The PDK used here is ASAP7 with modified .lib files: the timing, capacitance and power values were changed, while the .lef, .gds and wire RC files are unchanged. All results below are for the modified .lib, and differ from what the original PDK gives.

==> src/rtl/mem_access_ctrl.sv <==
// ============================================================================
// Module   : mem_access_ctrl
// Purpose  : MEM-stage data-memory access sequencer (req/ack bus, stall,
//            aligned and extended load return). Optional ack timeout is
//            enabled with the MEM_TIMEOUT_EN macro.
// Revision : 1.0 - initial release
// ============================================================================
`default_nettype none

module mem_access_ctrl #(
    parameter int ADDR_W  = 32,
    parameter int TIMEOUT = 16
) (
    input  logic              clk,
    input  logic              rst,
    input  logic              req_valid,
    input  logic              we_mem,
    input  logic              re_mem,
    input  logic [2:0]        memdata_width,
    input  logic [ADDR_W-1:0] addr,
    input  logic [31:0]       wdata,
    output logic              stall,
    output logic              resp_valid,
    output logic [31:0]       rdata,
    output logic              misalign,
    output logic              bus_err,
    output logic              mem_req,
    output logic              mem_we,
    output logic [ADDR_W-1:0] mem_addr,
    output logic [31:0]       mem_wdata,
    output logic [3:0]        mem_wmask,
    input  logic              mem_ack,
    input  logic [31:0]       mem_rdata
);

    localparam logic [2:0] C_W  = 3'b010;
    localparam logic [2:0] C_H  = 3'b011;
    localparam logic [2:0] C_B  = 3'b100;
    localparam logic [2:0] C_HU = 3'b101;
    localparam logic [2:0] C_BU = 3'b110;

    typedef enum logic [1:0] {
        S_IDLE = 2'd0,
        S_BUSY = 2'd1,
        S_RESP = 2'd2
    } state_t;

    state_t     state_q;
    logic [2:0] width_q;
    logic [1:0] lane_q;
    logic       load_q;

    logic        w_access;
    logic        w_is_w;
    logic        w_is_h;
    logic        w_is_b;
    logic        w_misalign;
    logic [3:0]  w_mask;
    logic [31:0] w_wdata;

    assign w_is_w     = (memdata_width == C_W);
    assign w_is_h     = (memdata_width == C_H) || (memdata_width == C_HU);
    assign w_is_b     = (memdata_width == C_B) || (memdata_width == C_BU);
    assign w_access   = req_valid & (we_mem | re_mem) & (w_is_w | w_is_h | w_is_b);
    assign w_misalign = (w_is_h & addr[0]) | (w_is_w & (addr[1:0] != 2'b00));

    // The response cycle releases the pipeline even though req_valid is still up.
    assign stall = ~rst & w_access & (state_q != S_RESP);

    always_comb begin
        w_mask  = 4'b0000;
        w_wdata = 32'h0;
        if (we_mem) begin
            if (w_is_b) begin
                w_mask  = 4'b0001 << addr[1:0];
                w_wdata = {4{wdata[7:0]}};
            end else if (w_is_h) begin
                w_mask  = 4'b0011 << {addr[1], 1'b0};
                w_wdata = {2{wdata[15:0]}};
            end else begin
                w_mask  = 4'b1111;
                w_wdata = wdata;
            end
        end
    end

    function automatic logic [31:0] extract(input logic [31:0] word,
                                            input logic [2:0]  width,
                                            input logic [1:0]  lane);
        logic [7:0]  b;
        logic [15:0] h;
        b = word[{lane, 3'b000} +: 8];
        h = lane[1] ? word[31:16] : word[15:0];
        case (width)
            C_W:     extract = word;
            C_H:     extract = {{16{h[15]}}, h};
            C_HU:    extract = {16'h0, h};
            C_B:     extract = {{24{b[7]}}, b};
            C_BU:    extract = {24'h0, b};
            default: extract = 32'h0;
        endcase
    endfunction

`ifdef MEM_TIMEOUT_EN
    localparam int CNT_W = (TIMEOUT > 1) ? $clog2(TIMEOUT) : 1;
    logic [CNT_W-1:0] cnt_q;
    logic             bus_err_q;
    assign bus_err = bus_err_q;
`else
    assign bus_err = 1'b0;
`endif

    always_ff @(posedge clk or posedge rst) begin
        if (rst) begin
            state_q    <= S_IDLE;
            width_q    <= 3'b000;
            lane_q     <= 2'b00;
            load_q     <= 1'b0;
            mem_req    <= 1'b0;
            mem_we     <= 1'b0;
            mem_addr   <= '0;
            mem_wdata  <= 32'h0;
            mem_wmask  <= 4'b0000;
            resp_valid <= 1'b0;
            rdata      <= 32'h0;
            misalign   <= 1'b0;
`ifdef MEM_TIMEOUT_EN
            cnt_q      <= '0;
            bus_err_q  <= 1'b0;
`endif
        end else begin
            case (state_q)
                S_IDLE: begin
                    if (w_access) begin
                        width_q <= memdata_width;
                        lane_q  <= addr[1:0];
                        load_q  <= ~we_mem;
                        if (w_misalign) begin
                            misalign   <= 1'b1;
                            resp_valid <= 1'b1;
                            rdata      <= 32'h0;
                            state_q    <= S_RESP;
                        end else begin
                            mem_req   <= 1'b1;
                            mem_we    <= we_mem;
                            mem_addr  <= {addr[ADDR_W-1:2], 2'b00};
                            mem_wmask <= w_mask;
                            mem_wdata <= w_wdata;
`ifdef MEM_TIMEOUT_EN
                            cnt_q     <= '0;
`endif
                            state_q   <= S_BUSY;
                        end
                    end
                end
                S_BUSY: begin
                    // Ack is checked first so a same-cycle ack beats expiry.
                    if (mem_ack) begin
                        mem_req    <= 1'b0;
                        mem_we     <= 1'b0;
                        mem_wmask  <= 4'b0000;
                        rdata      <= load_q ? extract(mem_rdata, width_q, lane_q) : 32'h0;
                        resp_valid <= 1'b1;
                        state_q    <= S_RESP;
                    end
`ifdef MEM_TIMEOUT_EN
                    else if (cnt_q == CNT_W'(TIMEOUT - 1)) begin
                        mem_req    <= 1'b0;
                        mem_we     <= 1'b0;
                        mem_wmask  <= 4'b0000;
                        rdata      <= 32'h0;
                        bus_err_q  <= 1'b1;
                        resp_valid <= 1'b1;
                        state_q    <= S_RESP;
                    end else begin
                        cnt_q <= cnt_q + 1'b1;
                    end
`endif
                end
                S_RESP: begin
                    resp_valid <= 1'b0;
                    misalign   <= 1'b0;
`ifdef MEM_TIMEOUT_EN
                    bus_err_q  <= 1'b0;
`endif
                    state_q    <= S_IDLE;
                end
                default: state_q <= S_IDLE;
            endcase
        end
    end

endmodule

`default_nettype wire

==> config.mk <==
export PLATFORM = asap7
export DESIGN_NAME = mem_access_ctrl
export DESIGN_NICKNAME = d
export VERILOG_FILES = /design/src/rtl/mem_access_ctrl.sv
export SDC_FILE = /design/constraint.sdc
export NUM_CORES = 1
export LEC_CHECK = 0
export BC_NLDM_LIB_FILES = /design/modified/asap7sc7p5t_AO_RVT_FF_nldm_211120.lib /design/modified/asap7sc7p5t_INVBUF_RVT_FF_nldm_220122.lib /design/modified/asap7sc7p5t_OA_RVT_FF_nldm_211120.lib /design/modified/asap7sc7p5t_SIMPLE_RVT_FF_nldm_211120.lib /design/modified/asap7sc7p5t_SEQ_RVT_FF_nldm_220123.lib
export BUFFER_PORTS_ARGS = -buffer_cell BUFx4_ASAP7_75t_R
export CORE_ASPECT_RATIO = 1.5
export CORE_MARGIN = 0.75
export CORE_UTILIZATION = 54
export CORNER = BC
export CTS_CLUSTER_SIZE = 12
export DETAILED_ROUTE_END_ITERATION = 10
export HOLD_SLACK_MARGIN = 3.0
export PLACE_DENSITY = 0.92
export SLEW_MARGIN = 20
export SYNTH_ARGS = -nofsm -noshare
export SYNTH_HDL_FRONTEND = slang
export SYNTH_SLANG_ARGS = --single-unit
==> constraint.sdc <==
# times in ps, capacitances in fF
create_clock -name clk -period 716 [get_ports clk]
set_input_delay 143.2 -clock clk [delete_from_list [all_inputs] [get_ports clk]]
set_output_delay 143.2 -clock clk [all_outputs]
set_load 10 [all_outputs]
==> asap7_excerpts/config.mk <==
# Excerpt of asap7/config.mk
# The design's config.mk overrides what is set with ?=.
export DONT_USE_CELLS          = *x1p*_ASAP7* *xp*_ASAP7*
export DONT_USE_CELLS          += SDF* ICG*
export PLACE_DENSITY ?= 0.60
export MIN_ROUTING_LAYER       ?= M2
export MIN_CLK_ROUTING_LAYER   ?= M4
export MAX_ROUTING_LAYER       ?= M7
==> asap7_excerpts/tech.lef <==
# Excerpt of asap7/lef/asap7_tech_1x_201209.lef
LAYER M2
  TYPE ROUTING ;
  DIRECTION HORIZONTAL ;
  WIDTH 0.018 ;
  PITCH 0.045 0.036 ;
END M2
LAYER M3
  TYPE ROUTING ;
  DIRECTION VERTICAL ;
  PITCH 0.036 ;
  WIDTH 0.018 ;
END M3
LAYER M4
  TYPE ROUTING ;
  DIRECTION HORIZONTAL ;
  PITCH 0.048 ;
  WIDTH 0.024 ;
END M4
LAYER M5
  TYPE ROUTING ;
  DIRECTION VERTICAL ;
  PITCH 0.048 ;
  WIDTH 0.024 ;
END M5
LAYER M6
  TYPE ROUTING ;
  DIRECTION HORIZONTAL ;
  PITCH 0.064 ;
  WIDTH 0.032 ;
END M6
LAYER M7
  TYPE ROUTING ;
  DIRECTION VERTICAL ;
  PITCH 0.064 ;
  WIDTH 0.032 ;
  TYPE ROUTING ;
  DIRECTION VERTICAL ;
END M7
# Excerpt of asap7/lef/asap7sc7p5t_28_R_1x_220121a.lef
SITE asap7sc7p5t
  CLASS CORE ;
  SIZE 0.054 BY 0.270 ;
END asap7sc7p5t
==> asap7_excerpts/setRC.tcl <==
# Excerpt of asap7/setRC.tcl
# kohm/um and fF/um, for estimates until the routed wires are extracted.
set_layer_rc -layer M2 -resistance 4.62311E-02 -capacitance 1.84542E-01
set_layer_rc -layer M3 -resistance 3.63251E-02 -capacitance 1.53955E-01
set_layer_rc -layer M4 -resistance 2.03083E-02 -capacitance 1.89434E-01
set_layer_rc -layer M5 -resistance 1.93005E-02 -capacitance 1.71593E-01
set_layer_rc -layer M6 -resistance 1.18619E-02 -capacitance 1.76146E-01
set_layer_rc -layer M7 -resistance 1.25311E-02 -capacitance 1.47030E-01
set_wire_rc -signal -resistance 3.23151E-02 -capacitance 1.73323E-01
set_wire_rc -clock -resistance 5.13971E-02 -capacitance 1.44549E-01
==> asap7_excerpts/modified/cells.lib <==
/* modified .lib (not the original values) */
/* Excerpt of the modified library that the flow read. Cells: for some kinds of gate, the type with
   the most total area after synthesis (run 1). It also covers part of the worst setup path after
   synthesis (run 1). Delay tables are given for some arcs of that path, cut to the rows and columns
   near its slews and loads. Further tables are examples, with their first few index points only.
   Units and nominal conditions, the same in each file, are given once. Everything else is left out.
   */
/* /design/modified/asap7sc7p5t_AO_RVT_FF_nldm_211120.lib (modified) */
library (asap7sc7p5t_AO_RVT_FF_nldm_211120) {
  delay_model : table_lookup;
  capacitive_load_unit (1,ff);
  leakage_power_unit : "1pW";
  time_unit : "1ps";
  voltage_unit : "1V";
  nom_voltage : 0.77;
  lu_table_template (delay_template_7x7_x1) {
    variable_1 : input_net_transition;
    variable_2 : total_output_net_capacitance;
  }
  cell (AO21x1_ASAP7_75t_R) {
    area : 0.08748;
    leakage_power () {
      value : 48.3889;
    }
    pin (Y) {
      direction : output;
      function : "(A1 * A2) + (B)";
      max_capacitance : 46.08;
      timing () {
        related_pin : "A1";
        timing_sense : positive_unate;
        timing_type : combinational;
        cell_rise (delay_template_7x7_x1) {
          index_1 ("5, 10");
          index_2 ("0.72, 1.44, 2.88");
          values ( \
            "10.7058, 12.6808, 16.2183", \
            "11.4681, 13.4463, 16.9791" \
          );
        }
      }
    }
    pin (A1) {
      direction : input;
      capacitance : 0.496006;
    }
    pin (A2) {
      direction : input;
      capacitance : 0.507338;
    }
    pin (B) {
      direction : input;
      capacitance : 0.50757;
    }
  }
}
/* /design/modified/asap7sc7p5t_INVBUF_RVT_FF_nldm_220122.lib (modified) */
library (asap7sc7p5t_INVBUF_RVT_FF_nldm_211120) {
  lu_table_template (delay_template_7x7_x1) {
    variable_1 : input_net_transition;
    variable_2 : total_output_net_capacitance;
  }
  power_lut_template (power_template_7x7_x1) {
    variable_1 : input_transition_time;
    variable_2 : total_output_net_capacitance;
  }
  cell (BUFx2_ASAP7_75t_R) {
    area : 0.0729;
    leakage_power () {
      value : 50.4476;
    }
    pin (Y) {
      direction : output;
      function : "A";
      max_capacitance : 92.16;
      timing () {
        related_pin : "A";
        timing_sense : positive_unate;
        timing_type : combinational;
        cell_rise (delay_template_7x7_x1) {
          index_1 ("5, 10, 20");
          index_2 ("1.44, 2.88, 5.76");
          values ( \
            "12.7047, 14.9943, 19.0544", \
            "14.2312, 16.5151, 20.5776", \
            "16.9366, 19.2062, 23.2585" \
          );
        }
      }
    }
    pin (A) {
      direction : input;
      capacitance : 0.450093;
    }
  }
  cell (INVx1_ASAP7_75t_R) {
    area : 0.04374;
    leakage_power () {
      value : 19.8959;
    }
    pin (Y) {
      direction : output;
      function : "!A";
      max_capacitance : 46.08;
      timing () {
        related_pin : "A";
        timing_sense : negative_unate;
        timing_type : combinational;
        cell_rise (delay_template_7x7_x1) {
          index_1 ("5, 10");
          index_2 ("23.04, 46.08");
          values ( \
            "74.6575, 145.147", \
            "76.496, 147.089" \
          );
        }
      }
      internal_power () {
        related_pin : "A";
        rise_power (power_template_7x7_x1) {
          index_1 ("5, 10, 20");
          index_2 ("0.72, 1.44, 2.88");
          values ( \
            "0.140503, 0.144705, 0.148153", \
            "0.13528, 0.137809, 0.140369", \
            "0.137104, 0.138092, 0.138917" \
          );
        }
      }
    }
    pin (A) {
      direction : input;
      capacitance : 0.74525;
    }
  }
}
/* /design/modified/asap7sc7p5t_OA_RVT_FF_nldm_211120.lib (modified) */
library (asap7sc7p5t_OA_RVT_FF_nldm_211120) {
  lu_table_template (delay_template_7x7_x1) {
    variable_1 : input_net_transition;
    variable_2 : total_output_net_capacitance;
  }
  power_lut_template (power_template_7x7_x1) {
    variable_1 : input_transition_time;
    variable_2 : total_output_net_capacitance;
  }
  cell (OA21x2_ASAP7_75t_R) {
    area : 0.10206;
    leakage_power () {
      value : 79.3233;
    }
    pin (Y) {
      direction : output;
      function : "(A1 * B) + (A2 * B)";
      max_capacitance : 92.16;
      timing () {
        related_pin : "A1";
        timing_sense : positive_unate;
        timing_type : combinational;
        cell_rise (delay_template_7x7_x1) {
          index_1 ("5, 10, 20");
          index_2 ("1.44, 2.88, 5.76");
          values ( \
            "12.1507, 14.1166, 17.4842", \
            "13.286, 15.2525, 18.6174", \
            "15.4628, 17.409, 20.7671" \
          );
        }
      }
      internal_power () {
        related_pin : "B";
        when : "(!A1 * A2)";
        rise_power (power_template_7x7_x1) {
          index_1 ("5, 10");
          index_2 ("1.44, 2.88");
          values ( \
            "0.192357, 0.201259", \
            "0.18713, 0.195441" \
          );
        }
      }
    }
    pin (A1) {
      direction : input;
      capacitance : 0.636908;
    }
    pin (A2) {
      direction : input;
      capacitance : 0.667945;
    }
    pin (B) {
      direction : input;
      capacitance : 0.655411;
    }
  }
}
/* /design/modified/asap7sc7p5t_SIMPLE_RVT_FF_nldm_211120.lib (modified) */
library (asap7sc7p5t_SIMPLE_RVT_FF_nldm_250407) {
  lu_table_template (delay_template_7x7) {
    variable_1 : input_net_transition;
    variable_2 : total_output_net_capacitance;
  }
  cell (AND3x1_ASAP7_75t_R) {
    area : 0.08748;
    cell_leakage_power : 32.2411;
    leakage_power () {
      value : 32.2411;
    }
    pin (Y) {
      direction : output;
      function : "(A * B * C)";
      max_capacitance : 46.08;
      timing () {
        related_pin : "A";
        timing_sense : positive_unate;
        timing_type : combinational;
        cell_rise (delay_template_7x7) {
          index_1 ("160, 320");
          index_2 ("2.88, 5.76, 11.52, 23.04");
          values ( \
            "58.7959, 70.0921, 91.4466, 133.814", \
            "72.9209, 84.5117, 105.926, 148.235" \
          );
        }
      }
    }
    pin (A) {
      direction : input;
      capacitance : 0.725187;
    }
    pin (B) {
      direction : input;
      capacitance : 0.679816;
    }
    pin (C) {
      direction : input;
      capacitance : 0.716413;
    }
  }
  cell (NAND2x1_ASAP7_75t_R) {
    area : 0.08748;
    cell_leakage_power : 46.7346;
    leakage_power () {
      value : 46.7346;
    }
    pin (Y) {
      direction : output;
      function : "(!A) + (!B)";
      max_capacitance : 46.08;
      timing () {
        related_pin : "A";
        timing_sense : negative_unate;
        timing_type : combinational;
        cell_rise (delay_template_7x7) {
          index_1 ("5, 10");
          index_2 ("0.72, 1.44");
          values ( \
            "11.4773, 14.4407", \
            "13.9031, 16.8841" \
          );
        }
      }
    }
    pin (A) {
      direction : input;
      capacitance : 1.06819;
    }
    pin (B) {
      direction : input;
      capacitance : 1.06974;
    }
  }
  cell (NOR2x1_ASAP7_75t_R) {
    area : 0.08748;
    cell_leakage_power : 22.019;
    leakage_power () {
      value : 22.019;
    }
    pin (Y) {
      direction : output;
      function : "(!A * !B)";
      max_capacitance : 46.08;
      timing () {
        related_pin : "A";
        timing_sense : negative_unate;
        timing_type : combinational;
        cell_rise (delay_template_7x7) {
          index_1 ("5, 10, 20");
          index_2 ("0.72, 1.44, 2.88");
          values ( \
            "8.71783, 11.145, 15.8923", \
            "10.2837, 12.7884, 17.5594", \
            "12.3011, 15.2874, 20.5887" \
          );
        }
      }
    }
    pin (A) {
      direction : input;
      capacitance : 0.91513;
    }
    pin (B) {
      direction : input;
      capacitance : 0.92752;
    }
  }
  cell (OR2x2_ASAP7_75t_R) {
    area : 0.08748;
    cell_leakage_power : 55.5355;
    leakage_power () {
      value : 55.5355;
    }
    pin (Y) {
      direction : output;
      function : "(A) + (B)";
      max_capacitance : 92.16;
      timing () {
        related_pin : "A";
        timing_sense : positive_unate;
        timing_type : combinational;
        cell_rise (delay_template_7x7) {
          index_1 ("5, 10, 20");
          index_2 ("1.44, 2.88");
          values ( \
            "19.283, 22.4627", \
            "21.3899, 24.5614", \
            "25.361, 28.5323" \
          );
        }
      }
    }
    pin (A) {
      direction : input;
      capacitance : 0.585601;
    }
    pin (B) {
      direction : input;
      capacitance : 0.583483;
    }
  }
  cell (TIEHIx1_ASAP7_75t_R) {
    area : 0.04374;
    cell_leakage_power : 0.717822;
    leakage_power () {
      value : 0.717822;
    }
    pin (H) {
      direction : output;
      function : "1";
    }
  }
  cell (XOR2x2_ASAP7_75t_R) {
    area : 0.16038;
    cell_leakage_power : 78.86;
    leakage_power () {
      value : 78.86;
    }
    pin (Y) {
      direction : output;
      function : "(A * !B) + (!A * B)";
      max_capacitance : 92.16;
      timing () {
        related_pin : "A";
        timing_sense : non_unate;
        timing_type : combinational;
        cell_rise (delay_template_7x7) {
          index_1 ("5, 10, 20");
          index_2 ("1.44, 2.88");
          values ( \
            "22.7668, 25.3148", \
            "24.2129, 26.765", \
            "26.7281, 29.2823" \
          );
        }
      }
    }
    pin (A) {
      direction : input;
      capacitance : 0.906202;
    }
    pin (B) {
      direction : input;
      capacitance : 0.984383;
    }
  }
}
/* /design/modified/asap7sc7p5t_SEQ_RVT_FF_nldm_220123.lib (modified) */
library (asap7sc7p5t_SEQ_RVT_FF_nldm_220123) {
  lu_table_template (delay_template_7x7) {
    variable_1 : input_net_transition;
    variable_2 : total_output_net_capacitance;
  }
  power_lut_template (passive_power_template_7x1) {
    variable_1 : input_transition_time;
  }
  cell (DFFASRHQNx1_ASAP7_75t_R) {
    area : 0.37908;
    leakage_power () {
      value : 87.7087;
    }
    pin (QN) {
      direction : output;
      function : "IQN";
      max_capacitance : 46.08;
      timing () {
        related_pin : "CLK";
        timing_sense : non_unate;
        timing_type : rising_edge;
        cell_rise (delay_template_7x7) {
          index_1 ("5, 10, 20");
          index_2 ("0.72, 1.44");
          values ( \
            "51.7215, 56.6661", \
            "53.8426, 58.8014", \
            "57.6335, 62.5929" \
          );
        }
      }
    }
    pin (CLK) {
      direction : input;
      capacitance : 0.523278;
      internal_power () {
        when : "(!D * !RESETN * !SETN * !QN)";
        rise_power (passive_power_template_7x1) {
          index_1 ("5, 10");
          values ( \
            "0.29436, 0.290101" \
          );
        }
      }
    }
    pin (D) {
      direction : input;
      capacitance : 0.648366;
    }
    pin (RESETN) {
      direction : input;
      capacitance : 0.835025;
    }
    pin (SETN) {
      direction : input;
      capacitance : 1.21104;
    }
    ff (IQN,IQNN) {
      clear : "!SETN";
      clocked_on : "CLK";
      next_state : "!D";
      preset : "!RESETN";
    }
  }
}
# results with the modified .lib
Yosys cells after proc, flatten, opt, wreduce, memory -nomap -nowiden
Index checks and enable logic that the tools add are counted.
{"block": "classes", "add_sub_neg": 0, "multipliers": 0, "div": 0, "order_cmp": 0, "n_eq_ne": 17, "n_shift": 3, "mux": 33, "n_bitwise": 13, "reduce_logical": 14}
{"cell": "2-to-1 mux 32 bit", "n": 7}
{"cell": "one-hot mux 32 bit (5 select lines)", "n": 1}
{"cell": "one-hot mux 32 bit (2 select lines)", "n": 1}
{"cell": "indexed part select 32 x 6 -> 8 bit", "n": 1}
{"cell": "2-to-1 mux 4 bit", "n": 6}
{"cell": "== test 3 bit, second input constant", "n": 6}
{"cell": "2-to-1 mux 16 bit", "n": 1}
{"cell": "== test 3 x 2 -> 1 bit, second input constant", "n": 4}
{"cell": "AND reduction 4 bit", "n": 3}
{"cell": "inequality test 2 bit, second input constant", "n": 5}
{"cell": "2-to-1 mux 1 bit", "n": 8}
{"cell": "one-hot mux 4 bit (2 select lines)", "n": 1}
{"cell": "AND 1 bit", "n": 6}
{"cell": "2-to-1 mux 2 bit", "n": 3}
{"cell": "one-hot mux 1 bit (2 select lines)", "n": 3}
{"cell": "AND reduction 3 bit", "n": 2}
{"cell": "nonzero test 2 bit", "n": 3}
{"cell": "bitwise OR 1 bit", "n": 4}
{"cell": "one-hot mux 2 bit (2 select lines)", "n": 1}
{"cell": "AND reduction 2 bit", "n": 2}
{"cell": "left shift 1 x 2 -> 4 bit, first input constant", "n": 1}
{"cell": "left shift 2 x 2 -> 4 bit, first input constant", "n": 1}
{"cell": "NOT 1 bit", "n": 3}
{"cell": "one-hot mux 1 bit (3 select lines)", "n": 1}
{"cell": "5 further kinds", "n": 6}
{"block": "totals", "reg_bits": 110, "latch_bits": 0, "ramBits": 0, "rom_bits": 0, "input_bits": 105, "output_inout_bits": 106, "n_memories": 0}

Logic depth before layout (Yosys ltp)
Gate-level depths: netlist (run 1).
{"block": "logic_depth", "depth_word": 8, "mapped_depth": 8}

Worst setup path before layout (run 1)
OpenSTA, ideal clock, no wires.
{"block": "synth_path", "kind": "input to output", "start": "input port rst", "end": "output port stall", "arrival_ps": 557.8, "required_time_ps": 572.8, "path_slack_ps": 15.0, "path_stages": 2, "path_buffers": 0, "cell_sequence": "INVx1 -> AND3x1"}
{"block": "synth_between", "elab_chain_cells": 3}
{"element": "start: declaration", "line": "15", "rtl": "input logic rst,"}
{"element": "NOT 1 bit", "line": "68", "rtl": "assign stall = ~rst & w_access & (state_q != S_RESP);"}
{"element": "AND 1 bit (2 in series)", "line": "68"}
{"element": "end: declaration", "line": "22", "rtl": "output logic stall,"}
No other way between the ends.

Worst setup path after layout (run 1)
Ends and elaborated chain as after synthesis.

Use of the excerpt's cells after synthesis (run 1)
{"cell": "DFFASRHQNx1", "n": 110, "area_um2": 41.699}
{"cell": "OA21x2", "n": 84, "area_um2": 8.573}
{"cell": "INVx1", "n": 118, "area_um2": 5.161}
{"cell": "AO21x1", "n": 56, "area_um2": 4.899}
{"cell": "AND3x1", "n": 42, "area_um2": 3.674}
{"cell": "OR2x2", "n": 32, "area_um2": 2.799}
{"cell": "BUFx2", "n": 35, "area_um2": 2.552}
{"cell": "NAND2x1", "n": 10, "area_um2": 0.875}
{"cell": "XOR2x2", "n": 2, "area_um2": 0.321}
{"cell": "NOR2x1", "n": 1, "area_um2": 0.087}
{"cell": "TIEHIx1", "n": 1, "area_um2": 0.044}
{"cell": "other types (22)", "n": 177, "area_um2": 21.506}
{"cell": "total", "n": 668, "area_um2": 92.189}

Worst setup path after synthesis (run 1), arc by arc
OpenSTA, ideal clock, no wires.
{"block": "synth_launch", "kind": "input to output", "port_arrival_ps": 143.2}
{"cell": "INVx1", "pins": "A to Y", "edges": "fall to rise", "input_slew_ps": 0.0, "load_fF": 92.58, "arc_delay_ps": 285.3, "t_out_ps": 428.5}
{"cell": "AND3x1", "pins": "A to Y", "edges": "rise to rise", "input_slew_ps": 641.5, "load_fF": 10.00, "arc_delay_ps": 129.3, "t_out_ps": 557.8}
{"block": "synth_path_end", "arrival_ps": 557.8, "required_time_ps": 572.8, "path_slack_ps": 15.0}

# results with the modified .lib
==> results by group, run 1 <==
Status
  • Outcome: finished clean

Worst setup path
  • Critical path type: in -> out
  • Reg2reg path depth: 4
  • Crit start category: primary input
  • Worst reg2reg path startpoint: state_q[0]
  • Highest net fanout along the worst path: 49
  • Crit. End Element: output port
  • Critical Path Source: rst
  • Reg-to-reg slack, setup: 321 ps
  • Reg-to-Reg End: state_q[1]
  • Critical path data arrival time: 304 ps
  • Critical Path RT: 573 ps

Drt
  • DR vias/cell: 6.71
  • Post-route ant nets: 0
  • Residual DRC count: 0
  • Pre-antenna DRT Iters: 5
  • Detailed Route WL: ~2100 um
  • Drt first-iter violations: between 150 and 200
  • Post-DR wirelength/cell: a little under 2 um
  • DR vias: around 7,000

Logic synthesis
  • Register bit total from synthesis: 110
  • Fraction of registers with async set/reset: 100%
  • Synthesized area: 92.2 um^2
  • Gate Count Post-Synth: 668
  • Most used flip-flop cell after synthesis: DFFASRHQNx1
  • Post-synth cell types: 33
  • Seq/Total Area, Yosys: 45.2%
  • Mapped Avg Cell Area: 0.138 um^2
  • Yosys warnings: 1

Pwr
  • Psw: about 0.55 mW
  • Pwr dens: roughly 9200 mW/mm^2
  • Leakage: 35.8 nW
  • Sw frac: 50.1%
  • Pint: 0.549 mW
  • Peak supply drop: 5.18 mV
  • Logic pwr share: 61.6%
  • Share of power burned in registers: 28.4%
  • Clock power frac: about a tenth

Clocking
  • CTS H-tree lvls: 3
  • CTS Root Cell: BUFx4
  • Post-CTS Repair Setup Buffers: 0
  • CTS sink cnt: between 100 and 150
  • Post_cts resized: 0
  • Total CTS buffers: 9
  • Hold-fix buffers, CTS: 0
  • TritonCTS clock tree: done
  • Clock Pin Slew Worst Setup and Hold Paths: 23 ps
  • Longest Clk Path Bufs: 2
  • Worst skew pair latency: 49 ps

Floorplanning
  • Core area: 169 um^2
  • # rows: 59
  • Die width: 12.2 um
  • Initial Util: 54.4%
  • Boundary pin count: 211
  • Die area: approximately 210 um^2
  • Die Ht: 17.5 um

Run
  • Max_cap viols: 0

GRT
  • First-pass GRT wire length: 3260 um
  • Grt ovf: 0
  • Largest net degree at the start of global routing: 69
  • Total track usage: 11.8%
  • Vias in the first global route: approximately 6,700

Timing
  • Final Hold Violating Endpoints: 0
  • Fmax: about 2200 MHz
  • Fin Clk Skew: 3.96 ps
  • Crit share post-route: 62.4%
  • Unrepaired setup endpoints after global routing: false
  • Slew HR: 29.0%
  • Final Setup Violations: 0
  • Setup TNS: 0 ps
  • Hold Slack: 58.6 ps
  • Final worst path period need: 447 ps
  • Slew @ Worst Pin: 227 ps
  • Final Max Slew Viols: 0

Place
  • Placer Congestion: 0.584
  • Final HPWL DP: 1580 um
  • PortBufs: approximately 210

Hold path
  • Hold worst-path end: mem_we
  • Min-delay worst type: reg -> reg
  • Hold Startpoint: mem_we
  • Hold path cells: 2

Finish
  • ANT cells: 0
  • Layout area overhead: 29.5%
  • Share of cells above drive strength 1: 45.8%
  • Final net count: 1,053
  • Fillcell total: 835
stage by stage:
stage                     setup WS (ps)  cells  power [mW]  area (um^2)  util (%)
after floorplan                    15.0    779       0.843         97.0         -
after global placement              239   1053       0.987          117      69.2
after detailed placement            235   1053       0.993          117      69.2
after CTS                           286   1068        1.10          119      70.1
after global routing                266   1070        1.13          119      70.4
final                               269   1070        1.10          119      70.4
final cells by class:
cell class	instances	area [um^2]	area share [%]
clock inverters	6	0.539	0.452
tie cells	113	4.94	4.14
clock buffers	9	0.919	0.770
multi-input cells	386	40.8	34.2
well taps	118	3.44	2.88
flip-flops and latches	110	41.7	34.9
repair buffers	210	21.8	18.3
inverters	118	5.19	4.35
power groups by stage:
stage               logic [mW]  registers, mW  clock network [mW]
global route             0.696          0.315               0.117
finish                   0.676          0.312               0.110
detailed placement       0.675          0.318                   0
global placement         0.670          0.317                   0
CTS                      0.677          0.312               0.112
floorplan                0.531          0.312                   0
critical path, stage by stage:
cell    delay (ps)
BUFx4           17
INVx3           42
AND3x1          47
BUFx4           27
how the worst max path moves through the flow:
stage	endpoint	slack (ps)
after global placement	mem_wmask[0]	239
after CTS	stall	286
after global routing	stall	266
after detailed placement	mem_wmask[2]	235
final	stall	269
after floorplan	stall	15
registers in the layout, summed over array words and instances (netlist names):
name / cells
mem_req: 1
load_q: 1
lane_q: 2
mem_we: 1
width_q: 3
resp_valid: 1
mem_wdata: 32
rdata: 32
mem_addr: 30
mem_wmask: 4
state_q: 2
misalign: 1
synthesized netlist by cell type (2+ instances only):
master / instances / share of area [%]
AO221x1: 16 / 2.5
AO21x1: 56 / 5.3
OR4x1: 3 / 0.33
BUFx4f: 7 / 0.89
NAND2x1: 10 / 0.95
OR3x1: 23 / 2.2
AO22x1: 16 / 2.3
BUFx3: 7 / 0.66
OA31x2: 18 / 4.3
AND2x2: 38 / 3.6
INVx1: 118 / 5.6
OR2x2: 32 / 3.0
DFFASRHQNx1: 110 / 45
AND4x1: 6 / 0.66
OA21x2: 84 / 9.3
BUFx2: 35 / 2.8
XOR2x2: 2 / 0.35
AO21x2: 8 / 0.89
OAI21x1: 3 / 0.38
OA211x2: 20 / 2.5
BUFx6f: 3 / 0.47
AND3x1: 42 / 4.0
cell usage in the layout, fill, tap and decap left out, drive strengths merged, types with 2 or more instances in the layout:
cell type,count
AND3,43
OR2,32
OA21,84
AO21,64
XOR2,2
AND4,7
TIEHI,110
AND2,38
OAI21,3
NAND3,2
DFFASRHQN,110
OR3,23
BUF,219
INV,124
OR4,3
AO221,16
OA31,18
NAND2,10
AO22,17
TIELO,3
OA211,20
per-layer routing:
metal  wire length (um)  up-vias  global-route usage [%]
M3                 1080      564                    25.3
M7                    0        -                       0
M4                  218      151                    2.27
M1                    -     2686                       -
M6                    0        0                       0
M5                  148        0                    5.51
M2                  642     3775                    24.6
cells by family (layout without fill, tap and decap cells):
group,count (synthesis),in the layout,share of synthesized area (%)
compound gates,225,225,28.2
simple gates,159,159,15.7
xor+xnor,2,2,0.348
other cells,2,113,0.0949
flops,110,110,45.2
buf+inv,170,343,10.4
Power figures use the tool's default switching activity.
==> inputs of run 2 (changes only) <==
- CORE_UTILIZATION: 54 -> 48
- PLACE_DENSITY: 0.92 -> 0.87
- clock period: 716 -> 383 ps (I/O delays scaled with it)
# results with the modified .lib
==> run 2 against run 1 <==
Net effect:
- register-to-register slack worse by 250 ps
- non-clock buffer count rose by 12
- hold slack got worse by 30 ps
- via count rose by 2.9%
- global-route usage shrank 0.70 points
- die area increased by 11%
- critical endpoint unchanged
- final cell count increased by 1.8%
- largest power group unchanged
- sequential share of layout area fell by 0.48 points
- total power rose by 90%
- critical path depth unchanged
==> results by group, run 2 (synthesis gave the netlist of run 1 again) <==
Timing
  • Slew @ Worst Pin: 160 ps
  • Crit share post-route: 82.6%
  • Final worst path period need: 316 ps
  • Hold Slack: 28.5 ps
  • Slew HR: 50.0%
  • Fmax: 3160 MHz
  • Setup TNS: 0 ps
  • Fin Clk Skew: 3.62 ps
  • Final Hold Violating Endpoints: 0
  • Final Setup Violations: 0
  • Unrepaired setup endpoints after global routing: false
  • Final Max Slew Viols: 0

Finish
  • Commonest non-fill, non-tap cell in the layout: BUFx4
  • Layout area overhead: 31.3%
  • ANT cells: 0
  • Share of cells above drive strength 1: 46.5%
  • Fillcell total: 967
  • Final net count: around 1,100
  • Most frequent cells in the layout: BUFx4 (216), INVx1 (117), DFFASRHQNx1 (110), TIEHIx1 (110), OA21x2 (84)
  • Biggest regs: mem_wdata x32, rdata x32, mem_addr x30

Worst setup path
  • Crit. End Element: output port
  • Highest net fanout along the worst path: 6
  • Worst reg2reg path startpoint: state_q[1]
  • Critical-path cell list: INVx1, OR2x2, AND3x1, BUFx4
  • Reg-to-reg slack, setup: between 60 and 70 ps
  • Critical path type: reg -> out
  • Reg2reg path depth: 6
  • Crit start category: register
  • WP buf/inv: 2
  • CP max stage cell: DFFASRHQNx1
  • Reg-to-Reg End: mem_addr[22]
  • Crit-path max cell delay: 73 ps
  • Critical Path RT: 306 ps
  • Kind of cell adding the most delay to the critical path: flip-flops
  • Critical path data arrival time: 240 ps

Clocking
  • Total CTS buffers: 9
  • CTS H-tree lvls: 3
  • Worst skew pair latency: 49 ps
  • CTS Root Cell: BUFx4
  • Longest Clk Path Bufs: 2
  • Hold-fix buffers, CTS: 0
  • Clock Pin Slew Worst Setup and Hold Paths: 24 ps
  • CTS sink cnt: 110
  • Post-CTS Repair Setup Buffers: 0
  • TritonCTS clock tree: done
  • Post_cts resized: 0

Pwr
  • Design Power: approximately 2.1 mW
  • Pwr dens: 17,300 mW/mm^2
  • Peak supply drop: 10.6 mV
  • Leakage: 36.8 nW

Drt
  • Drt first-iter violations: 244
  • Post-route ant nets: 0
  • Post-DR wirelength/cell: 1.98 um
  • Wire length on M4: 225 um
  • DRT M2 WL: 705 um
  • DR vias: ~7,400
  • DR vias/cell: 6.78
  • Detailed Route WL: approximately 2200 um
  • Residual DRC count: 0
  • M3 Routed Length: roughly 1100 um
  • Pre-antenna DRT Iters: 4

Hold path
  • Hold path cells: 2
  • Min-delay worst type: in -> reg
  • Hold Startpoint: mem_ack
  • Hold worst-path end: state_q[0]

GRT
  • Total track usage: 11.1%
  • First-pass GRT wire length: 3340 um
  • Largest net degree at the start of global routing: 111
  • Grt ovf: 0
  • Vias in the first global route: about 6,900

Place
  • PortBufs: 207
  • Placer Congestion: 0.609
  • Final HPWL DP: 1660 um

Status
  • Outcome: finished clean

Floorplanning
  • Initial Util: between 40% and 50%
  • Die Ht: 18.5 um
  • # rows: 62
  • Die width: 12.8 um
  • Core area: 189 um^2
  • Die area: approximately 240 um^2
  • Boundary pin count: 211

Run
  • Max_cap viols: 0
-- run 2: per-stage QoR --
| stage | util (%) | std cells | setup WS, ps | cell area, um^2 |
|---|---|---|---|---|
| finish | 64.1 | 1089 | 66.7 | 121 |
| global route | 64.1 | 1089 | 59.0 | 121 |
| CTS | 64.1 | 1089 | 66.3 | 121 |
| detailed placement | 63.0 | 1073 | 52.5 | 119 |
| global placement | 63.0 | 1073 | 54.6 | 119 |
| floorplan | - | 779 | 41.6 | 97.1 |
-- run 2: per-layer routing --
layer  part of all wire (%)  vias up  GRT usage [%]
M3                       50      604           22.5
M4                       10      156           2.20
M5                      7.1        2           5.87
M2                       33     3908           23.9
M7                        0        -              0
M1                        -     2711              -
M6                        0        2              0
-- run 2: how the worst max path moves through the flow --
stage	start	end	slack (ps)	cells past startpoint
6_report	state_q[0]	stall	67	4
5_1_grt	state_q[0]	stall	59	4
4_1_cts	state_q[0]	stall	66	4
3_5_place_dp	memdata_width[2]	mem_wdata[4]	53	7
3_3_place_gp	memdata_width[2]	mem_wdata[4]	55	7
2_1_floorplan	rst	stall	42	2
-- run 2: worst reg2reg max path: stages (launching register included) --
cell and delay [ps]:
DFFASRHQNx1 89, AND2x2 40, AND3x4 44, AND4x2 62
BUFx6f 26, BUFx6f 21, OA21x2 16
-- run 2: area by class of cell --
| class | instances | area, um^2 | share of cell area [%] |
|---|---|---|---|
| Timing Repair Buffer | 222 | 22.8 | 18.8 |
| Multi-Input combinational cell | 386 | 40.8 | 33.7 |
| Inverter | 118 | 5.19 | 4.29 |
| Tap cell | 124 | 3.62 | 2.99 |
| Sequential cell | 110 | 41.7 | 34.5 |
| Clock inverter | 4 | 0.335 | 0.277 |
| Tie cell | 113 | 4.94 | 4.08 |
| Clock buffer | 12 | 1.62 | 1.34 |
-- run 2: power by group --
group	switching (mW)	total, mW	internal (mW)
Combinational	0.824	1.27	0.449
Clock	0.148	0.239	0.0912
Sequential	0.0559	0.578	0.522
